===== src/rtl/mips_ctrl_pkg.sv =====
// Shared constants for the multicycle MIPS control path: opcodes, FSM state
// encodings and the mux-select codes driven into the datapath.
package mips_ctrl_pkg;

  localparam logic [5:0] OP_RTYPE = 6'b000000;
  localparam logic [5:0] OP_LW    = 6'b100011;
  localparam logic [5:0] OP_SW    = 6'b101011;
  localparam logic [5:0] OP_BEQ   = 6'b000100;
  localparam logic [5:0] OP_ADDI  = 6'b001000;
  localparam logic [5:0] OP_J     = 6'b000010;

  typedef enum logic [3:0] {
    S_FETCH  = 4'd0,
    S_DECODE = 4'd1,
    S_MEMADR = 4'd2,
    S_MEMRD  = 4'd3,
    S_MEMWB  = 4'd4,
    S_MEMWR  = 4'd5,
    S_EXEC   = 4'd6,
    S_ALUWB  = 4'd7,
    S_BRANCH = 4'd8,
    S_ADDIEX = 4'd9,
    S_ADDIWB = 4'd10,
    S_JUMP   = 4'd11
  } state_e;

  localparam logic [1:0] ALUOP_ADD   = 2'b00;
  localparam logic [1:0] ALUOP_SUB   = 2'b01;
  localparam logic [1:0] ALUOP_FUNCT = 2'b10;

  localparam logic [1:0] SRCB_REGB   = 2'b00;
  localparam logic [1:0] SRCB_FOUR   = 2'b01;
  localparam logic [1:0] SRCB_IMM    = 2'b10;
  localparam logic [1:0] SRCB_IMMSH2 = 2'b11;

  localparam logic [1:0] PCSRC_ALURES = 2'b00;
  localparam logic [1:0] PCSRC_ALUOUT = 2'b01;
  localparam logic [1:0] PCSRC_JUMP   = 2'b10;

  // True for every opcode the FSM knows how to sequence.
  function automatic logic op_supported(input logic [5:0] op);
    return (op == OP_RTYPE) || (op == OP_LW) || (op == OP_SW) ||
           (op == OP_BEQ) || (op == OP_ADDI) || (op == OP_J);
  endfunction

endpackage


===== src/rtl/mc_output_decoder.sv =====
// Combinational map from FSM state to the datapath control word. The
// memory handshake and the ALU zero flag qualify a few enables, and a low
// reset forces the whole word to zero so nothing leaks out mid-reset.
module mc_output_decoder
  import mips_ctrl_pkg::*;
(
  input  logic       reset_n_i,
  input  logic [3:0] state_i,
  input  logic [5:0] opcode_i,
  input  logic       zero_i,
  input  logic       mem_ready_i,
  output logic       iord_o,
  output logic       mem_write_o,
  output logic       ir_write_o,
  output logic       reg_dst_o,
  output logic       mem_to_reg_o,
  output logic       reg_write_o,
  output logic       alu_src_a_o,
  output logic [1:0] alu_src_b_o,
  output logic [1:0] alu_op_o,
  output logic [1:0] pc_src_o,
  output logic       pc_en_o,
  output logic       instr_done_o,
  output logic       illegal_op_o
);

  // Decode the control word; unlisted outputs and unused codes stay at 0.
  always_comb begin
    iord_o       = 1'b0;
    mem_write_o  = 1'b0;
    ir_write_o   = 1'b0;
    reg_dst_o    = 1'b0;
    mem_to_reg_o = 1'b0;
    reg_write_o  = 1'b0;
    alu_src_a_o  = 1'b0;
    alu_src_b_o  = SRCB_REGB;
    alu_op_o     = ALUOP_ADD;
    pc_src_o     = PCSRC_ALURES;
    pc_en_o      = 1'b0;
    instr_done_o = 1'b0;
    illegal_op_o = 1'b0;
    if (reset_n_i) begin
      case (state_i)
        S_FETCH: begin
          alu_src_b_o = SRCB_FOUR;
          ir_write_o  = mem_ready_i;
          pc_en_o     = mem_ready_i;
        end
        S_DECODE: begin
          alu_src_b_o  = SRCB_IMMSH2;
          illegal_op_o = !op_supported(opcode_i);
        end
        S_MEMADR, S_ADDIEX: begin
          alu_src_a_o = 1'b1;
          alu_src_b_o = SRCB_IMM;
        end
        S_MEMRD: begin
          iord_o = 1'b1;
        end
        S_MEMWB: begin
          mem_to_reg_o = 1'b1;
          reg_write_o  = 1'b1;
          instr_done_o = 1'b1;
        end
        S_MEMWR: begin
          iord_o       = 1'b1;
          mem_write_o  = 1'b1;
          instr_done_o = mem_ready_i;
        end
        S_EXEC: begin
          alu_src_a_o = 1'b1;
          alu_op_o    = ALUOP_FUNCT;
        end
        S_ALUWB: begin
          reg_dst_o    = 1'b1;
          reg_write_o  = 1'b1;
          instr_done_o = 1'b1;
        end
        S_BRANCH: begin
          alu_src_a_o  = 1'b1;
          alu_op_o     = ALUOP_SUB;
          pc_src_o     = PCSRC_ALUOUT;
          pc_en_o      = zero_i;
          instr_done_o = 1'b1;
        end
        S_ADDIWB: begin
          reg_write_o  = 1'b1;
          instr_done_o = 1'b1;
        end
        S_JUMP: begin
          pc_src_o     = PCSRC_JUMP;
          pc_en_o      = 1'b1;
          instr_done_o = 1'b1;
        end
        default: ;
      endcase
    end
  end

endmodule


===== src/rtl/multicycle_control_fsm.sv =====
// Main control FSM of the multicycle MIPS core. Holds the state register and
// next-state logic; the control word itself comes from mc_output_decoder.
module multicycle_control_fsm
  import mips_ctrl_pkg::*;
(
  input  logic       clk,
  input  logic       reset_n,
  input  logic [5:0] opcode,
  input  logic       zero,
  input  logic       mem_ready,
  output logic       IorD,
  output logic       MemWrite,
  output logic       IRWrite,
  output logic       RegDst,
  output logic       MemtoReg,
  output logic       RegWrite,
  output logic       ALUSrcA,
  output logic [1:0] ALUSrcB,
  output logic [1:0] ALUop,
  output logic [1:0] PCSrc,
  output logic       pc_en,
  output logic       instr_done,
  output logic       illegal_op
);

  state_e state_q, state_d;

  // State register; reset abandons any instruction in flight.
  always_ff @(posedge clk or negedge reset_n) begin
    if (!reset_n) state_q <= S_FETCH;
    else          state_q <= state_d;
  end

  // Next-state logic; memory states hold until the access completes.
  always_comb begin
    state_d = S_FETCH;
    case (state_q)
      S_FETCH:  state_d = mem_ready ? S_DECODE : S_FETCH;
      S_DECODE: begin
        case (opcode)
          OP_LW, OP_SW: state_d = S_MEMADR;
          OP_RTYPE:     state_d = S_EXEC;
          OP_BEQ:       state_d = S_BRANCH;
          OP_ADDI:      state_d = S_ADDIEX;
          OP_J:         state_d = S_JUMP;
          default:      state_d = S_FETCH;
        endcase
      end
      S_MEMADR: state_d = (opcode == OP_SW) ? S_MEMWR : S_MEMRD;
      S_MEMRD:  state_d = mem_ready ? S_MEMWB : S_MEMRD;
      S_MEMWR:  state_d = mem_ready ? S_FETCH : S_MEMWR;
      S_EXEC:   state_d = S_ALUWB;
      S_ADDIEX: state_d = S_ADDIWB;
      default:  state_d = S_FETCH;
    endcase
  end

  mc_output_decoder u_dec (
    .reset_n_i    (reset_n),
    .state_i      (state_q),
    .opcode_i     (opcode),
    .zero_i       (zero),
    .mem_ready_i  (mem_ready),
    .iord_o       (IorD),
    .mem_write_o  (MemWrite),
    .ir_write_o   (IRWrite),
    .reg_dst_o    (RegDst),
    .mem_to_reg_o (MemtoReg),
    .reg_write_o  (RegWrite),
    .alu_src_a_o  (ALUSrcA),
    .alu_src_b_o  (ALUSrcB),
    .alu_op_o     (ALUop),
    .pc_src_o     (PCSrc),
    .pc_en_o      (pc_en),
    .instr_done_o (instr_done),
    .illegal_op_o (illegal_op)
  );

endmodule


===== config.mk =====
export PLATFORM = asap7
export DESIGN_NAME = multicycle_control_fsm
export DESIGN_NICKNAME = d
export VERILOG_FILES = /design/src/rtl/mips_ctrl_pkg.sv /design/src/rtl/mc_output_decoder.sv /design/src/rtl/multicycle_control_fsm.sv
export SDC_FILE = /design/constraint.sdc
export NUM_CORES = 1
export LEC_CHECK = 0
export BUFFER_PORTS_ARGS = -buffer_cell BUFx2_ASAP7_75t_R
export CAP_MARGIN = 0
export CORE_MARGIN = 1.2
export CORE_UTILIZATION = 30
export CORNER = BC
export CTS_BUF_LIST = BUFx2_ASAP7_75t_R BUFx4_ASAP7_75t_R BUFx8_ASAP7_75t_R
export DETAILED_ROUTE_END_ITERATION = 10
export PLACE_DENSITY_LB_ADDON = 0.05
export SYNTH_ARGS = -nofsm -noshare
export SYNTH_HDL_FRONTEND = slang
export SYNTH_HIERARCHICAL = 1
export SYNTH_MINIMUM_KEEP_SIZE = 0
export SYNTH_SLANG_ARGS = --single-unit
export TNS_END_PERCENT = 100

===== constraint.sdc =====
# times in ps, capacitances in fF
create_clock -name clk -period 360 [get_ports clk]
set_input_delay 72 -clock clk [delete_from_list [all_inputs] [get_ports clk]]
set_output_delay 72 -clock clk [all_outputs]
set_load 0.5 [all_outputs]

==> metrics.cfg, run 1 <==
[layout]
nNetsFinal=131
stdcell_count=159
num_antenna_cells=0
drive_gt1_share_pct=46.2
top_regs=state_q x4
area_growth_pct=29.2
largest_register_ffs=4
regMostFlops=state_q

[synth]
async_flop_share_pct=100
synthesis.area_um2=9.78
synth_area_per_cell_um2=0.105
synth_top_cell_by_area=DFFASRHQNx1
synthTopCellsByArea=DFFASRHQNx1 (15%), AND3x1 (12%), AO21x1 (6.3%), AND2x2 (5.4%), OA21x2 (5.2%)
synth.most_common_cell=AND3x1
synth-seq-cells=4
synth.top_cell.area_share_pct=15.5
yosysSeqAreaShare_pct=15.5
yosys_most_used_dff=DFFASRHQNx1
yosys_warnings=33
synth_cells=93
synth_common_cells=AND3x1 (13), INVx1 (9), AO21x1 (7)
yosysUniqueCellTypes=34

[place]
portBuffers=25
hpwl_um=186
place_congestion=0.454
dp.cells=156

[power]
p_per_area_mw_per_mm2=10600
ir_worst_vdd_mv=4.84
p_sw_w=0.0000612
power.internal_w=0.0000732
cellLeakagePower_nw=7.68
swShare_pct=45.6
pwr-share-clk_pct=12.9
combPwrFrac_pct=67.2
pwr-share-seq_pct=19.8

[drt]
ant_nets=0
dr_wl_m4_um=14
drt-m2-wl_um=89
dr.pass1.iters=2
via_count=896
wl_m3_um=102
initialDrtViolationCount=19
routed_wl_um=223
via_per_inst=5.64
post_drt_wl_per_cell_um=1.40
post-route-drc-count=0
top_layer_used=M5

[critical_path]
cp.arrival_ps=200
cp-start-kind=flip-flop
path_max_fanout=8
crit_type=flip-flop to output pin
end_kind=output pin
required_ps=288

[clock_tree]
ctsRootBufferMaster=BUFx2
cts.sinks=4
cts_resized=0
clk_pin_slew_ps=7
cts_setup_buffers=0
clock_path_buffers=2
clock_latency_ps=25
cts.htree.levels=1
cts_buffers=3
ctsHoldBuffers=0
cts_tree=done

[global_route]
grt-ovfl-total=0
grt_pass1_vias=858
grt_pass1_wl_um=371
grt_start_max_net_pins=16
grt.total_usage_pct=4.25

[die]
dieHeight_um=8.11
initial_core_util_pct=32.3
dieArea_um2=65.8
core_um2=30.3
io_pins=26
fp-row-count=20
die_x_um=8.11

[sta]
finalCritPeriodShare_pct=75.7
hold_viol_final=0
worstMarginPinSlew_ps=55.0
slew_violations=0
final.setup_skew_ps=0.834
slew_headroom_pct=82.8
fmax_ghz=3.67
period_needed_ps=272
final-setup-viol-count=0
rsz0062_at_grt=false
tns_ps=0

[flow_run]
maxCapViolCount=0

[hold_path]
hold_class=primary input to asynchronous set/reset pin

[outcome]
outcome=completed

worst max-delay path, cell delays in order, from the launching register on:
cell and delay (ps):
DFFASRHQNx1 60, INVx1 29, INVx2 13, AND3x1 21, AO22x1 22, AO21x2 16
BUFx2 13
cell usage in the layout, fill, tap and decap left out, types with 2 or more instances in the layout:
cell	netlist	layout
AND2x2	6	6
INVx1	9	9
OR4x1	3	3
OR5x1	2	2
OAI21x1	2	2
AND4x1	2	2
TIEHIx1	1	4
NOR2x1	4	4
DFFASRHQNx1	4	4
INVx2	5	5
AO22x1	2	2
OA211x2	2	2
NAND2x1	4	4
BUFx2	1	28
AND3x1	13	13
AO21x1	7	7
OR3x1	3	3
OA21x2	5	5
power groups by stage:
stage               sequential (W)  combinational [W]  clock [W]
floorplan                0.0000235          0.0000792          0
CTS                      0.0000268          0.0000912  0.0000175
finish                   0.0000267          0.0000904  0.0000174
detailed placement       0.0000270          0.0000910          0
global placement         0.0000270          0.0000914          0
global route             0.0000275          0.0000960  0.0000186
area by class of cell:
| class | count | area [um2] |
|---|---|---|
| clock buffer | 3 | 0.219 |
| fill | 191 | 17.7 |
| inverter | 15 | 0.758 |
| multi-input combinational | 68 | 6.98 |
| sequential | 4 | 1.52 |
| tap | 40 | 1.17 |
| tie | 4 | 0.175 |
| timing repair buffer | 25 | 1.82 |
cell families after synthesis:
group           Yosys count  synth area share [%]
other cells               1                 0.447
flops                     4                  15.5
buf+inv                  20                  12.7
simple gates             42                  40.7
fa+ha+maj                 1                  1.34
xor+xnor                  2                  3.43
compound gates           23                  25.9
metrics by stage:
stage          util (%)  instance area (um2)  hold WS, ps  setup slack, ps  power (W)
3_5_place_dp       41.0                 12.4         63.7              114   0.000118
2_1_floorplan         -                 9.91         55.1              147   0.000103
3_3_place_gp       41.0                 12.4         63.4              114   0.000118
4_1_cts            41.7                 12.6         46.9             87.6   0.000136
6_report           41.7                 12.6         47.0             87.6   0.000134
5_1_grt            41.7                 12.6         45.8             80.5   0.000142
worst paths after layout:
check                             endpoint  depth (start not counted)       start  slack (ps)
worst max-delay path                 pc_en                          6  state_q[2]          88
max in group asynchronous       state_q[3]                          1     reset_n         304
min in group clk                state_q[0]                          2  state_q[3]          63
worst max register to register  state_q[3]                          4  state_q[0]         187
worst min-delay path            state_q[0]                          1     reset_n          47
worst min register to register  state_q[0]                          2  state_q[3]          63
layer usage:
layer,track usage [%],up-vias
M7,0,-
M6,0,0
M5,2.20,0
M4,1.78,18
M3,7.54,35
M2,9.42,464
M1,-,379
Note: power is estimated with default switching activity, not from simulation.
==> inputs of run 2 (changes only) <==
ABC_AREA = 1   (was not set)
clock period = 240 ps   (was 360 ps; I/O delays follow)
==> run 2 against run 1 <==
  * Cell count rose by 26%
  * Via count rose by 7.9%
  * Register-to-register slack got worse by 100 ps
  * Worst setup slack got worse by 81 ps
  * Highest routed layer unchanged
==> metrics.cfg, run 2 <==
[outcome]
outcome=completed

[critical_path]
crit_buf_inv=3
cp.arrival_ps=185
end_kind=output pin
max_stage_delay_ps=55
path_cells=INVx3, INVx3, NAND2x1, NOR2x1, AO21x1, AND2x2, BUFx2
critPathSlowestCell=DFFASRHQNx1
cp-start-kind=flip-flop
cp_common_cell=INVx3
crit_family=flip-flops
required_ps=192
crit_type=flip-flop to output pin
path_max_fanout=5

[die]
fp-row-count=24
dieArea_um2=84.1
initial_core_util_pct=31.7
die_x_um=9.17
dieHeight_um=9.17
io_pins=26
core_um2=43.4

[drt]
via_per_inst=4.81
routed_wl_um=253
dr_wl_m4_um=8
post_drt_wl_per_cell_um=1.26
post-route-drc-count=0
ant_nets=0
via_count=967
initialDrtViolationCount=9
drt-m2-wl_um=97
top_layer_used=M5
dr.pass1.iters=2
wl_m3_um=135

[clock_tree]
clock_latency_ps=25
clk_pin_slew_ps=7
cts_buffers=3
cts.htree.levels=1
cts_tree=done
ctsHoldBuffers=0
clock_path_buffers=2
ctsRootBufferMaster=BUFx2
cts.sinks=4

[place]
hpwl_um=230
place_congestion=0.494
portBuffers=25

[synth]
synth_common_cells=NOR2x1 (24), NAND2x1 (19), NOR2x2 (9)
synth_area_per_cell_um2=0.113
synthesis.area_um2=13.7
synth.top_cell.area_share_pct=15.3
async_flop_share_pct=100
synth-seq-cells=4
synth_cells=122
yosys_warnings=33
yosysSeqAreaShare_pct=11.0
yosys_most_used_dff=DFFASRHQNx1
synthTopCellsByArea=NOR2x1 (15%), NAND2x1 (12%), DFFASRHQNx1 (11%), NOR2x2 (9.5%), NAND2x2 (6.4%)
synth.most_common_cell=NOR2x1
synth_top_cell_by_area=NOR2x1
yosysUniqueCellTypes=26

[layout]
nNetsFinal=165
regMostFlops=state_q
largest_register_ffs=4
drive_gt1_share_pct=43.1
top_regs=state_q x4
layout_commonest_cell=BUFx2
area_growth_pct=25.7
fillCellCount=249
layout_common_cells=BUFx2 (28), NOR2x1 (24), NAND2x1 (19)
num_antenna_cells=0

[sta]
finalCritPeriodShare_pct=97.1
slew_headroom_pct=84.0
rsz0062_at_grt=false
slew_violations=0
worstMarginPinSlew_ps=51.2
hold_viol_final=0
tns_ps=0
period_needed_ps=233
holdWs_ps=26.8
fmax_ghz=4.29
final-setup-viol-count=0
final.setup_skew_ps=0.803

[global_route]
grt_start_max_net_pins=11
grt_pass1_vias=963
grt.total_usage_pct=3.88
grt-ovfl-total=0
grt_pass1_wl_um=434

[hold_path]
hold_class=primary input to asynchronous set/reset pin

[power]
cellLeakagePower_nw=10.2
ir_worst_vdd_mv=2.03
p_per_area_mw_per_mm2=17200

[flow_run]
maxCapViolCount=0

-- run 2: cell count changes in the layout (fill, tap and decap cells not counted), moves of 4 or more --
cell and delta:
OAI21x1 +4, NAND2x1 +15, NOR2x1 +20, OA21x2 -4, NAND3x1 +4, AND3x1 -11
AOI21x1 +6, NOR2x2 +9, NAND2x2 +6
-- run 2: cell type report --
| type | count | area, um2 | area share, % |
|---|---|---|---|
| Clock buffer | 3 | 0.219 | 1.27 |
| Sequential cell | 4 | 1.52 | 8.78 |
| Tie cell | 4 | 0.175 | 1.01 |
| Tap cell | 48 | 1.40 | 8.10 |
| Timing Repair Buffer | 28 | 2.08 | 12.1 |
| Multi-Input combinational cell | 94 | 10.6 | 61.5 |
| Inverter | 20 | 1.25 | 7.26 |
-- run 2: cell families after synthesis --
| kind of cell | Yosys count | synth area share [%] |
|---|---|---|
| flip-flops | 4 | 11.0 |
| other | 1 | 0.318 |
| buffers and inverters | 23 | 11.3 |
| AO/OA/AOI/OAI | 19 | 15.6 |
| AND/OR/NAND/NOR | 75 | 61.7 |
-- run 2: path summary, 6_finish.rpt --
path	from	to	slack, ps	depth (start not counted)
max in group asynchronous	reset_n	state_q[2]	201	1
min	reset_n	state_q[1]	27	1
max reg2reg	state_q[1]	state_q[3]	82	6
min reg2reg	state_q[3]	state_q[0]	78	4
min in group clk	opcode[3]	state_q[2]	50	3
max	state_q[2]	ALUSrcA	7	7
-- run 2: through the flow --
stage          instance area, um2  worst slack (ps)  std cells  util (%)  power [W]
2_1_floorplan                13.9              49.0        125         -   0.000241
3_3_place_gp                 16.9              31.3        196      38.8   0.000274
3_5_place_dp                 16.9              29.6        196      38.8   0.000274
4_1_cts                      17.1              2.08        199      39.3   0.000301
5_1_grt                      17.3             0.197        201      39.8   0.000313
6_report                     17.3              6.96        201      39.8   0.000298
-- run 2: repair_timing --
item,4_1_cts,5_1_grt
gates resized for setup,0,2
setup buffers,0,2
setup endpoints to repair,0,4
-- run 2: layer usage --
metal | track usage [%] | vias to the layer above
M4 | 0.714 | 17
M1 | - | 431
M2 | 7.55 | 487
M7 | 0 | -
M3 | 8.64 | 32
M6 | 0 | 0
M5 | 1.63 | 0
-- run 2: worst reg2reg max path, delay by kind of cell (launching register included) --
| kind | cells | stage delay (ps) |
|---|---|---|
| compound gates | 1 | 12 |
| flops | 1 | 58 |
| simple gates | 3 | 46 |
| buf+inv | 2 | 28 |
-- run 2: report_power, final --
part	internal, W	total [W]	switching, W
sequential	0.0000300	0.0000429	0.0000129
clock	0.0000164	0.0000259	0.00000945
combinational	0.0000786	0.000229	0.000150
==> inputs of run 3 (changes only) <==
ABC_AREA = 0   (was 1)
CAP_MARGIN = not set   (was 0)
==> run 3 against run 2 <==
  * Largest cell class unchanged
  * Clock power is essentially flat
  * Via count shrank 2.6%
  * Global-route usage grew 0.46 points
  * Largest power group unchanged
  * Count of clock-buffer cells in the layout stayed put
==> metrics.cfg, run 3 (synthesis results as in run 1) <==
[sta]
tns_ps=0
finalCritPeriodShare_pct=96.8
rsz0062_at_grt=false
hold_viol_final=0
final-setup-viol-count=0
fmax_ghz=4.30
final.setup_skew_ps=0.844
slew_violations=0
slew_headroom_pct=85.9
period_needed_ps=232
worstMarginPinSlew_ps=45.1

[drt]
drt-m2-wl_um=84
post-route-drc-count=0
dr.pass1.iters=2
wl_m3_um=100
dr_wl_m4_um=23
via_count=942
ant_nets=0
via_per_inst=5.85
top_layer_used=M5
routed_wl_um=225
post_drt_wl_per_cell_um=1.40
initialDrtViolationCount=58

[die]
initial_core_util_pct=32.3
io_pins=26
core_um2=30.3
die_x_um=8.11
dieHeight_um=8.11
dieArea_um2=65.8
fp-row-count=20

[clock_tree]
clk_pin_slew_ps=7
cts.htree.levels=1
clock_path_buffers=2
cts_resized=0
cts_setup_buffers=0
ctsRootBufferMaster=BUFx2
cts_tree=done
cts.sinks=4
cts_buffers=3
ctsHoldBuffers=0
clock_latency_ps=25

[outcome]
outcome=completed

[global_route]
grt-ovfl-total=0
grt_pass1_wl_um=384
grt_pass1_vias=892
grt_start_max_net_pins=16
grt.total_usage_pct=4.34

[critical_path]
cp.arrival_ps=184
cp-start-kind=flip-flop
path_cells=INVx2, INVx2, AND2x2, OA211x2, BUFx2
critPathSlowestCell=DFFASRHQNx1
end_kind=output pin
crit_buf_inv=3
required_ps=192
cp_common_cell=INVx2
path_max_fanout=15
max_stage_delay_ps=54
crit_family=buffers and inverters
crit_type=flip-flop to output pin

[flow_run]
maxCapViolCount=0

[layout]
layout_commonest_cell=BUFx2
top_regs=state_q x4
num_antenna_cells=0
area_growth_pct=31.0
layout_common_cells=BUFx2 (28), AND3x1 (13), INVx1 (9)
regMostFlops=state_q
drive_gt1_share_pct=47.1
largest_register_ffs=4
nNetsFinal=133
fin_util_pct=42.3

[power]
power_w=0.000204
ir_worst_vdd_mv=6.64
p_per_area_mw_per_mm2=15900
cellLeakagePower_nw=7.97

[place]
portBuffers=25
hpwl_um=186
place_congestion=0.459

[hold_path]
hold_class=primary input to asynchronous set/reset pin

[run 3: cell types whose count changed in the layout (fill, tap and decap cells not counted), sizes merged, moves of 5 or more]
cell / previous run / this run
NOR2: 33 / 4
NAND2: 25 / 4
AND3: 2 / 14
AOI21: 6 / 0
NAND3: 7 / 1
INV: 20 / 15
[run 3: worst paths after layout]
check                            from          to  slack, ps  cells past startpoint
hold / removal                reset_n  state_q[0]         23                      1
setup / recovery           state_q[1]  ALUSrcB[1]          8                      5
setup reg to reg           state_q[0]  state_q[3]         68                      4
min in group clk            opcode[2]  state_q[3]         45                      2
hold reg to reg            state_q[3]  state_q[2]         52                      2
max in group asynchronous     reset_n  state_q[1]        208                      1
[run 3: area by class of cell]
type / instances / area [um2]
Sequential cell: 4 / 1.52
Tap cell: 40 / 1.17
Multi-Input combinational cell: 68 / 6.98
Tie cell: 4 / 0.175
Fill cell: 198 / 17.5
Timing Repair Buffer: 27 / 2.00
Clock buffer: 3 / 0.219
Inverter: 15 / 0.758
[run 3: layer usage]
metal	vias up	track usage (%)
M7	-	0
M6	0	0
M5	0	2.39
M4	18	1.97
M3	60	7.69
M2	480	9.42
M1	384	-
[run 3: where the power goes]
group	total, W	switching, W	leakage, nW	internal [W]
Clock	0.0000262	0.00000980	0.130	0.0000164
Sequential	0.0000367	0.00000919	0.422	0.0000275
Combinational	0.000141	0.0000734	7.42	0.0000676
[run 3: through the flow]
| step | instance area (um2) | cells | hold WS [ps] | setup WS (ps) |
|---|---|---|---|---|
| floorplan | 9.91 | 96 | 31.1 | 50.7 |
| finish | 12.8 | 161 | 22.8 | 7.67 |
| global route | 12.8 | 161 | 21.5 | 1.69 |
| CTS | 12.8 | 161 | 22.4 | 8.51 |
| detailed placement | 12.6 | 158 | 52.5 | 35.3 |
| global placement | 12.6 | 158 | 52.8 | 37.6 |
